File: src/rtl/period_meter.sv
// period_meter: measures the period of an asynchronous input in clk cycles.
// sig_in is synchronized, the clk cycles between two consecutive rising edges
// after a start request are counted, and the result is returned through a
// valid/ready handshake. A non-zero timeout bounds the cycles from start to
// completion; with timeout == 0 the counters saturate instead of wrapping.
// Optional feature macro: PERIOD_METER_HIGH_TIME_EN adds the high_time output.
module period_meter #(
  parameter int unsigned CNT_WIDTH = 32
) (
  input  logic                 clk,
  input  logic                 reset,
  input  logic                 sig_in,
  input  logic                 start,
  input  logic [CNT_WIDTH-1:0] timeout,
  output logic                 busy,
  output logic                 valid,
  input  logic                 ready,
  output logic [CNT_WIDTH-1:0] period,
  output logic                 timed_out
`ifdef PERIOD_METER_HIGH_TIME_EN
  ,
  output logic [CNT_WIDTH-1:0] high_time
`endif
);

  typedef enum logic [1:0] {
    IDLE,
    WAIT_EDGE1,
    MEASURE,
    DONE
  } state_t;

  state_t               state_q, state_d;
  logic                 sync1_q, sync2_q, prev_q;
  logic                 busy_q, busy_d;
  logic                 valid_q, valid_d;
  logic [CNT_WIDTH-1:0] elapsed_q, elapsed_d;
  logic [CNT_WIDTH-1:0] count_q, count_d;
  logic [CNT_WIDTH-1:0] period_q, period_d;
  logic                 timed_out_q, timed_out_d;

  logic                 rise;
  logic [CNT_WIDTH-1:0] elapsed_inc;
  logic                 timeout_hit, elapsed_sat, count_sat;
  logic                 enter_meas, meas_step;
  logic                 fin_meas, fin_to, fin_sat;

  assign rise        = sync2_q & ~prev_q;
  assign elapsed_inc = elapsed_q + CNT_WIDTH'(1);
  assign timeout_hit = (timeout != '0) && (elapsed_inc == timeout);
  assign elapsed_sat = (timeout == '0) && (elapsed_q == '1);
  assign count_sat   = (timeout == '0) && (count_q == '1);

  assign busy      = busy_q;
  assign valid     = valid_q;
  assign period    = period_q;
  assign timed_out = timed_out_q;

  // Two-flop synchronizer plus previous-value flop for rising-edge detection
  always_ff @(posedge clk) begin
    if (reset) begin
      sync1_q <= 1'b0;
      sync2_q <= 1'b0;
      prev_q  <= 1'b0;
    end else begin
      sync1_q <= sig_in;
      sync2_q <= sync1_q;
      prev_q  <= sync2_q;
    end
  end

  // Next-state logic; completion, timeout and saturation are flagged separately
  always_comb begin
    state_d    = state_q;
    elapsed_d  = elapsed_q;
    enter_meas = 1'b0;
    meas_step  = 1'b0;
    fin_meas   = 1'b0;
    fin_to     = 1'b0;
    fin_sat    = 1'b0;
    case (state_q)
      IDLE: begin
        elapsed_d = '0;
        if (start) state_d = WAIT_EDGE1;
      end
      WAIT_EDGE1: begin
        // timeout must beat a first edge here, otherwise elapsed would pass
        // the timeout value and the measurement could never terminate
        if (timeout_hit) fin_to = 1'b1;
        else if (elapsed_sat) fin_sat = 1'b1;
        else begin
          elapsed_d = elapsed_inc;
          if (rise) begin
            state_d    = MEASURE;
            enter_meas = 1'b1;
          end
        end
      end
      MEASURE: begin
        if (rise && !count_sat) fin_meas = 1'b1;
        else if (timeout_hit) fin_to = 1'b1;
        else if (elapsed_sat || count_sat) fin_sat = 1'b1;
        else begin
          elapsed_d = elapsed_inc;
          meas_step = 1'b1;
        end
      end
      DONE: begin
        if (ready) begin
          if (start) begin
            state_d   = WAIT_EDGE1;
            elapsed_d = '0;
          end else begin
            state_d = IDLE;
          end
        end
      end
      default: state_d = IDLE;
    endcase
    if (fin_meas || fin_to || fin_sat) state_d = DONE;
  end

  // Period counter, result registers and registered status decode
  always_comb begin
    count_d     = count_q;
    period_d    = period_q;
    timed_out_d = timed_out_q;
    if (enter_meas) count_d = '0;
    else if (meas_step) count_d = count_q + CNT_WIDTH'(1);
    if (fin_meas) begin
      period_d    = count_q + CNT_WIDTH'(1);
      timed_out_d = 1'b0;
    end else if (fin_to) begin
      period_d    = '0;
      timed_out_d = 1'b1;
    end else if (fin_sat) begin
      period_d    = '1;
      timed_out_d = 1'b1;
    end
    busy_d  = (state_d == WAIT_EDGE1) || (state_d == MEASURE);
    valid_d = (state_d == DONE);
  end

  // State, counter and result registers
  always_ff @(posedge clk) begin
    if (reset) begin
      state_q     <= IDLE;
      busy_q      <= 1'b0;
      valid_q     <= 1'b0;
      elapsed_q   <= '0;
      count_q     <= '0;
      period_q    <= '0;
      timed_out_q <= 1'b0;
    end else begin
      state_q     <= state_d;
      busy_q      <= busy_d;
      valid_q     <= valid_d;
      elapsed_q   <= elapsed_d;
      count_q     <= count_d;
      period_q    <= period_d;
      timed_out_q <= timed_out_d;
    end
  end

`ifdef PERIOD_METER_HIGH_TIME_EN
  logic [CNT_WIDTH-1:0] high_q, high_d;
  logic [CNT_WIDTH-1:0] high_time_q, high_time_d;

  assign high_time = high_time_q;

  // High-time counter: the first-edge cycle counts, so it starts at 1
  always_comb begin
    high_d      = high_q;
    high_time_d = high_time_q;
    if (enter_meas) high_d = CNT_WIDTH'(1);
    else if (meas_step) high_d = high_q + CNT_WIDTH'(sync2_q);
    if (fin_meas) high_time_d = high_q;
    else if (fin_to) high_time_d = '0;
    else if (fin_sat) high_time_d = '1;
  end

  // High-time registers
  always_ff @(posedge clk) begin
    if (reset) begin
      high_q      <= '0;
      high_time_q <= '0;
    end else begin
      high_q      <= high_d;
      high_time_q <= high_time_d;
    end
  end
`endif

endmodule

File: config.mk
export PLATFORM = asap7
export DESIGN_NAME = period_meter
export DESIGN_NICKNAME = d
export VERILOG_FILES = /design/src/rtl/period_meter.sv
export SDC_FILE = /design/constraint.sdc
export NUM_CORES = 1
export LEC_CHECK = 0
export ABC_AREA = 1
export BUFFER_PORTS_ARGS = -buffer_cell BUFx2_ASAP7_75t_R
export CORE_ASPECT_RATIO = 1.1
export CORE_UTILIZATION = 60
export CORNER = TC
export CTS_CLUSTER_DIAMETER = 25
export DETAILED_ROUTE_END_ITERATION = 7
export PLACE_DENSITY = 0.81
export SYNTH_ARGS = -nofsm -noshare
export SYNTH_HDL_FRONTEND = slang
export SYNTH_SLANG_ARGS = --single-unit
export TNS_END_PERCENT = 10
File: constraint.sdc
# times in ps, capacitances in fF
create_clock -name clk -period 1280 [get_ports clk]
set_input_delay 64 -clock clk [delete_from_list [all_inputs] [get_ports clk]]
set_output_delay 64 -clock clk [all_outputs]
set_load 1 [all_outputs]
# After elaboration in Yosys (flattened, before gate mapping)
# Cells that the tools add are included.
[totals]
register_bits = 104
latch_bits = 0
mem_bits_rw = 0
mem_bits_ro = 0
in_bits = 37
output_inout_bits = 35
n_memories = 0
[op_classes]
addsub = 2
multipliers = 0
div_mod_pow = 0
order_cmp = 0
eq_ne = 16
n_shift = 0
mux = 40
bitwise_logic = 2
reduce_logical = 17
[ops]
columns = ["operator", "count"]
rows = [
  ["32-bit 2-to-1 mux", 10],
  ["32-bit case mux with 4 select lines", 1],
  ["32-bit by 1-bit adder with 32-bit output (second input constant)", 2],
  ["32-bit equality test (second input constant)", 2],
  ["32-bit equality test", 1],
  ["32-bit logical NOT", 1],
  ["32-bit nonzero test", 1],
  ["1-bit 2-to-1 mux", 20],
  ["2-bit != test (second input constant)", 7],
  ["2-bit 2-to-1 mux", 6],
  ["2-bit equality test (second input constant)", 4],
  ["7-bit AND reduction", 1],
  ["2-bit case mux with 3 select lines", 1],
  ["2-bit by 1-bit equality test with 1-bit output (second input constant)", 2],
  ["1-bit logical AND", 4],
  ["1-bit logical OR", 4],
  ["1-bit case mux with 2 select lines", 2],
  ["2-bit OR reduction", 2],
  ["3-bit nonzero test", 1],
  ["2-bit logical NOT", 1],
  ["2-bit nonzero test", 1],
  ["1-bit AND", 1],
  ["1-bit logical NOT", 1],
  ["1-bit inverter", 1],
]

# Longest topological paths before layout
[logic_depth]
word_depth = 11
ltp_mapped = 19
depth_no_buf = 18

# Worst setup path before layout
# No wires, ideal clock.
[synth_path]
path_type = "register to register"
start = "reg elapsed_q[8]"
end = "reg elapsed_q[2]"
setup_time_ps = 8.1
arrival_ps = 474.7
t_required_ps = 1271.9
setup_slack_ps = 797.3
path_stages_with_launch = 19
n_path_buf = 2
synth_period_minus_slack_ps = 482.7
cell_sequence = "DFFHQNx1 -> NOR2x1 -> NAND2x1 -> NOR2x1 -> INVx1 -> NOR2x1 -> NOR2x1 -> XNOR2x2 -> NAND2x1 -> NOR2x1 -> NAND2x1 -> NOR2x1 -> NAND3x1 -> OAI21x1 -> OR2x2 -> BUFx3 -> BUFx6f -> NAND2x1 -> AOI21x1"
[synth_between]
elab_chain_len = 5
[synth_rtl]
columns = ["item", "line", "source"]
rows = [
  ["start: declaration", "37", "logic [CNT_WIDTH-1:0] elapsed_q, elapsed_d;"],
  ["start signal: assignment", "158", "elapsed_q <= elapsed_d;"],
  ["32-bit by 1-bit adder with 32-bit output or 32-bit equality test (tied branches)", "49, 51", ""],
  ["32-bit equality test or 1-bit logical AND (tied branches)", "50, 51", ""],
  ["1-bit logical AND or 1-bit logical OR (tied branches)", "50, 102", ""],
  ["2-bit != test (no line)", "n/a", ""],
  ["7-bit AND reduction (no line) (*)", "n/a", ""],
]
# Mark *: on every way between the ends. The rest lies on a longest branch, timed or not.
# A chain may end at the register's enable or synchronous reset.

# Worst setup path in the final report
[layout_path]
start = "reg count_q[0]"
end = "reg elapsed_q[12]"
[layout_between]
elab_chain_len = 6
[layout_rtl]
columns = ["item", "line", "source"]
rows = [
  ["start: declaration", "38", "logic [CNT_WIDTH-1:0] count_q, count_d;"],
  ["start signal: assignment", "159", "count_q <= count_d;"],
  ["32-bit equality test (*)", "52", "assign count_sat = (timeout == '0) && (count_q == '1);"],
  ["1-bit logical AND (*)", "52", ""],
  ["1-bit logical NOT", "100", "if (rise && !count_sat) fin_meas = 1'b1;"],
  ["1-bit logical AND", "100", ""],
  ["2-bit != test (no line)", "n/a", ""],
  ["7-bit AND reduction (no line) (*)", "n/a", ""],
]
# Marked as above.

==> flow_metrics.py <==
metrics = {
    "status": {
        "status": "finished, final reports clean",
    },
    "global_route": {
        "grt_start_max_net_pins": 52,
        "use_m4_pct": 1.73,
        "grt_pass1_vias": 7750,
        "m2_usage_pct": 24.5,
        "grtUsagem3_pct": 24.5,
        "busiest_layer": "M3",
        "gr-usage-all-layers_pct": 11.1,
        "gr-total-overflow": 0,
        "grt_pass1_wl_um": 3740,
    },
    "cts": {
        "cts_setup_buffers": 0,
        "root_buffer": "BUFx4",
        "clk_latency_ps": 69,
        "cts_hold_buf": 0,
        "numCtsBuffers": 9,
        "tritoncts": "built",
        "clockBufferDepth": 2,
        "htree_levels": 3,
        "cts.sinks": 104,
        "cts.repair.resized": 0,
        "clk_pin_slew_worst_paths_ps": 31,
    },
    "route": {
        "drt-initial-drc-count": 123,
        "drc_errors": 0,
        "wl_m2_um": 886,
        "vias": 8195,
        "antenna_left": 0,
        "drt-total-wl_um": 2350,
        "post_drt_wl_per_cell_um": 1.98,
        "firstDrtPassIters": 4,
        "m3_length_um": 1240,
        "wl_m4_um": 171,
        "via_per_inst": 6.92,
    },
    "timing": {
        "min_period_over_period_pct": 66.9,
        "fin_ws_ps": 424,
        "final_hold_viol_count": 0,
        "tns_ps": 0,
        "setup_viol": 0,
        "maxSlewHeadroom_pct": 28.6,
        "whs_ps": 11.2,
        "skew_ps": 5.95,
        "drv_slew": 0,
        "rsz0062_at_grt": "false",
        "tightest_slew_ps": 228,
        "post-route-min-period_ps": 856,
        "max_freq_ghz": 1.17,
    },
    "floorplan": {
        "rows": 54,
        "die_area_um2": 261,
        "pin_count": 72,
        "core_um2": 196,
        "die_x_um": 15.5,
        "die_h_um": 16.8,
        "start_util_pct": 61.3,
    },
    "cells_and_area": {
        "filler_cell_count": 1072,
        "regArea_um2": 30.3,
        "multi_input_area_um2": 79.4,
        "area_growth_pct": 5.90,
        "drive_gt1_share_pct": 18.4,
        "finish.net_count": 1109,
        "diodes": 0,
    },
    "synthesis": {
        "yosysMostFrequentCell": "NAND2x1",
        "synthTopCellsByCount": "184 x NAND2x1, 159 x INVx1, 147 x NOR2x1",
        "synthDominantAreaCellType": "DFFHQNx1",
        "synth_area_leaders": "DFFHQNx1 25%, NAND2x1 13%, NOR2x1 11%, AOI21x1 6.7%, AOI211x1 6.4%",
        "syn-num-nets": 1064,
        "ys_warn_count": 1,
        "syn_inst": 1027,
        "syn_area_um2": 120,
        "yosys.area.top_type_share_pct": 25.2,
        "synthFlopType": "DFFHQNx1",
        "syn_avg_cell_area_um2": 0.117,
        "ys_types": 32,
        "synth_seq_area_share_pct": 25.2,
        "ys_ff_latch": 104,
        "synthArstFlopShare_pct": 0,
    },
    "run": {
        "timing.max_cap.violations": 0,
    },
    "worst_setup_path": {
        "cp_max_fo": 38,
        "critPathArrivalTime_ps": 907,
        "crit_type": "reg -> reg",
        "crit_path_start_kind": "register",
        "required_ps": 1331,
        "end_kind": "register",
    },
    "power_and_ir_drop": {
        "ir_worst_vdd_v": 0.000529,
        "cellPowerDensity_nw_per_um2": 1360,
        "p_leak_nw": 103,
    },
    "place": {
        "dp_worst_setup_slack_ps": 434,
        "gp_congestion": 0.592,
        "dpl.hpwl_um": 1860,
        "io_buffers": 71,
    },
    "hold_path": {
        "hp-class": "in -> reg",
    },
}
## kinds of logic after synthesis
| family | Yosys count | share of synthesized area (%) |
|---|---|---|
| xor gates and xnor gates | 47 | 6.28 |
| DFF | 104 | 25.2 |
| buffers and inverters | 203 | 8.73 |
| and+or+nand+nor | 472 | 37.7 |
| AOI/OAI and AO/OA | 201 | 22.0 |
## cell usage in the layout (no fill, tap or decap), types with 15 or more instances in the layout
cell type  netlist  layout
DFFHQNx1       104     104
INVx1          159     159
BUFx2           31      70
AND2x2          15      15
NAND3x1         26      26
AOI21x1         69      69
OR3x1           41      41
XOR2x2          42      42
OA21x2          16      16
NOR2x1         147     147
NAND2x1        184     184
AOI221x1        16      16
AO21x1          24      24
AOI211x1        44      44
OAI21x1         29      29
## final timing paths
kind / startpoint / cells past startpoint / slack (ps) / endpoint
max: count_q[0] / 18 / 424 / elapsed_q[12]
max reg2reg: count_q[0] / 18 / 424 / elapsed_q[12]
min: sig_in / 2 / 11 / sync1_q
min reg2reg: sync1_q / 1 / 50 / sync2_q
## metrics by stage
stage,cells,power [mW],area [um2],utilization [%]
finish,1185,0.173,127,65.0
global route,1185,0.177,127,65.0
CTS,1185,0.173,127,65.0
floorplan,1027,0.121,120,-
global placement,1169,0.126,126,64.1
detailed placement,1169,0.126,126,64.1
## sequential cells by signal, summed over array words and instances (netlist names)
name	count
busy	1
count_q	32
elapsed_q	32
period	32
prev_q	1
state_q	2
sync1_q	1
sync2_q	1
timed_out	1
valid	1
## routing by layer
metal	share of wire [%]	vias up
M1	-	3364
M2	38	4410
M5	2.3	0
M3	53	366
M4	7.3	55
M6	0	0
M7	0	-
## critical path: stages (launching register included)
cell and delay (ps):
DFFHQNx1 72, NOR2x1 23, AND2x2 27, NAND2x1 16
NOR2x1 21, AND3x1 26, NAND2x1 18, NOR2x1 21
INVx2 19, NOR2x2 24, NAND2x2 28, OAI21x1 20
NOR2x1 104, INVx2 69, OAI21x1 76, BUFx3 87
OR2x2 104, NAND2x1 25, AOI21x1 17
## where the power goes
group | internal, mW | switching [mW]
Combinational | 0.00818 | 0.0151
Sequential | 0.0973 | 0.00112
Clock | 0.0166 | 0.0343
Total | 0.122 | 0.0505
## final cells by class
cell class                      instances  share of cell area, %
Tap cell                              108                   2.47
Sequential cell                       104                   23.8
Inverter                              161                   5.55
Timing Repair Buffer                   76                   4.42
Clock inverter                          6                  0.561
Multi-Input combinational cell        720                   62.4
Clock buffer                           10                  0.813
No activity file was read; power rests on OpenSTA's default activity.
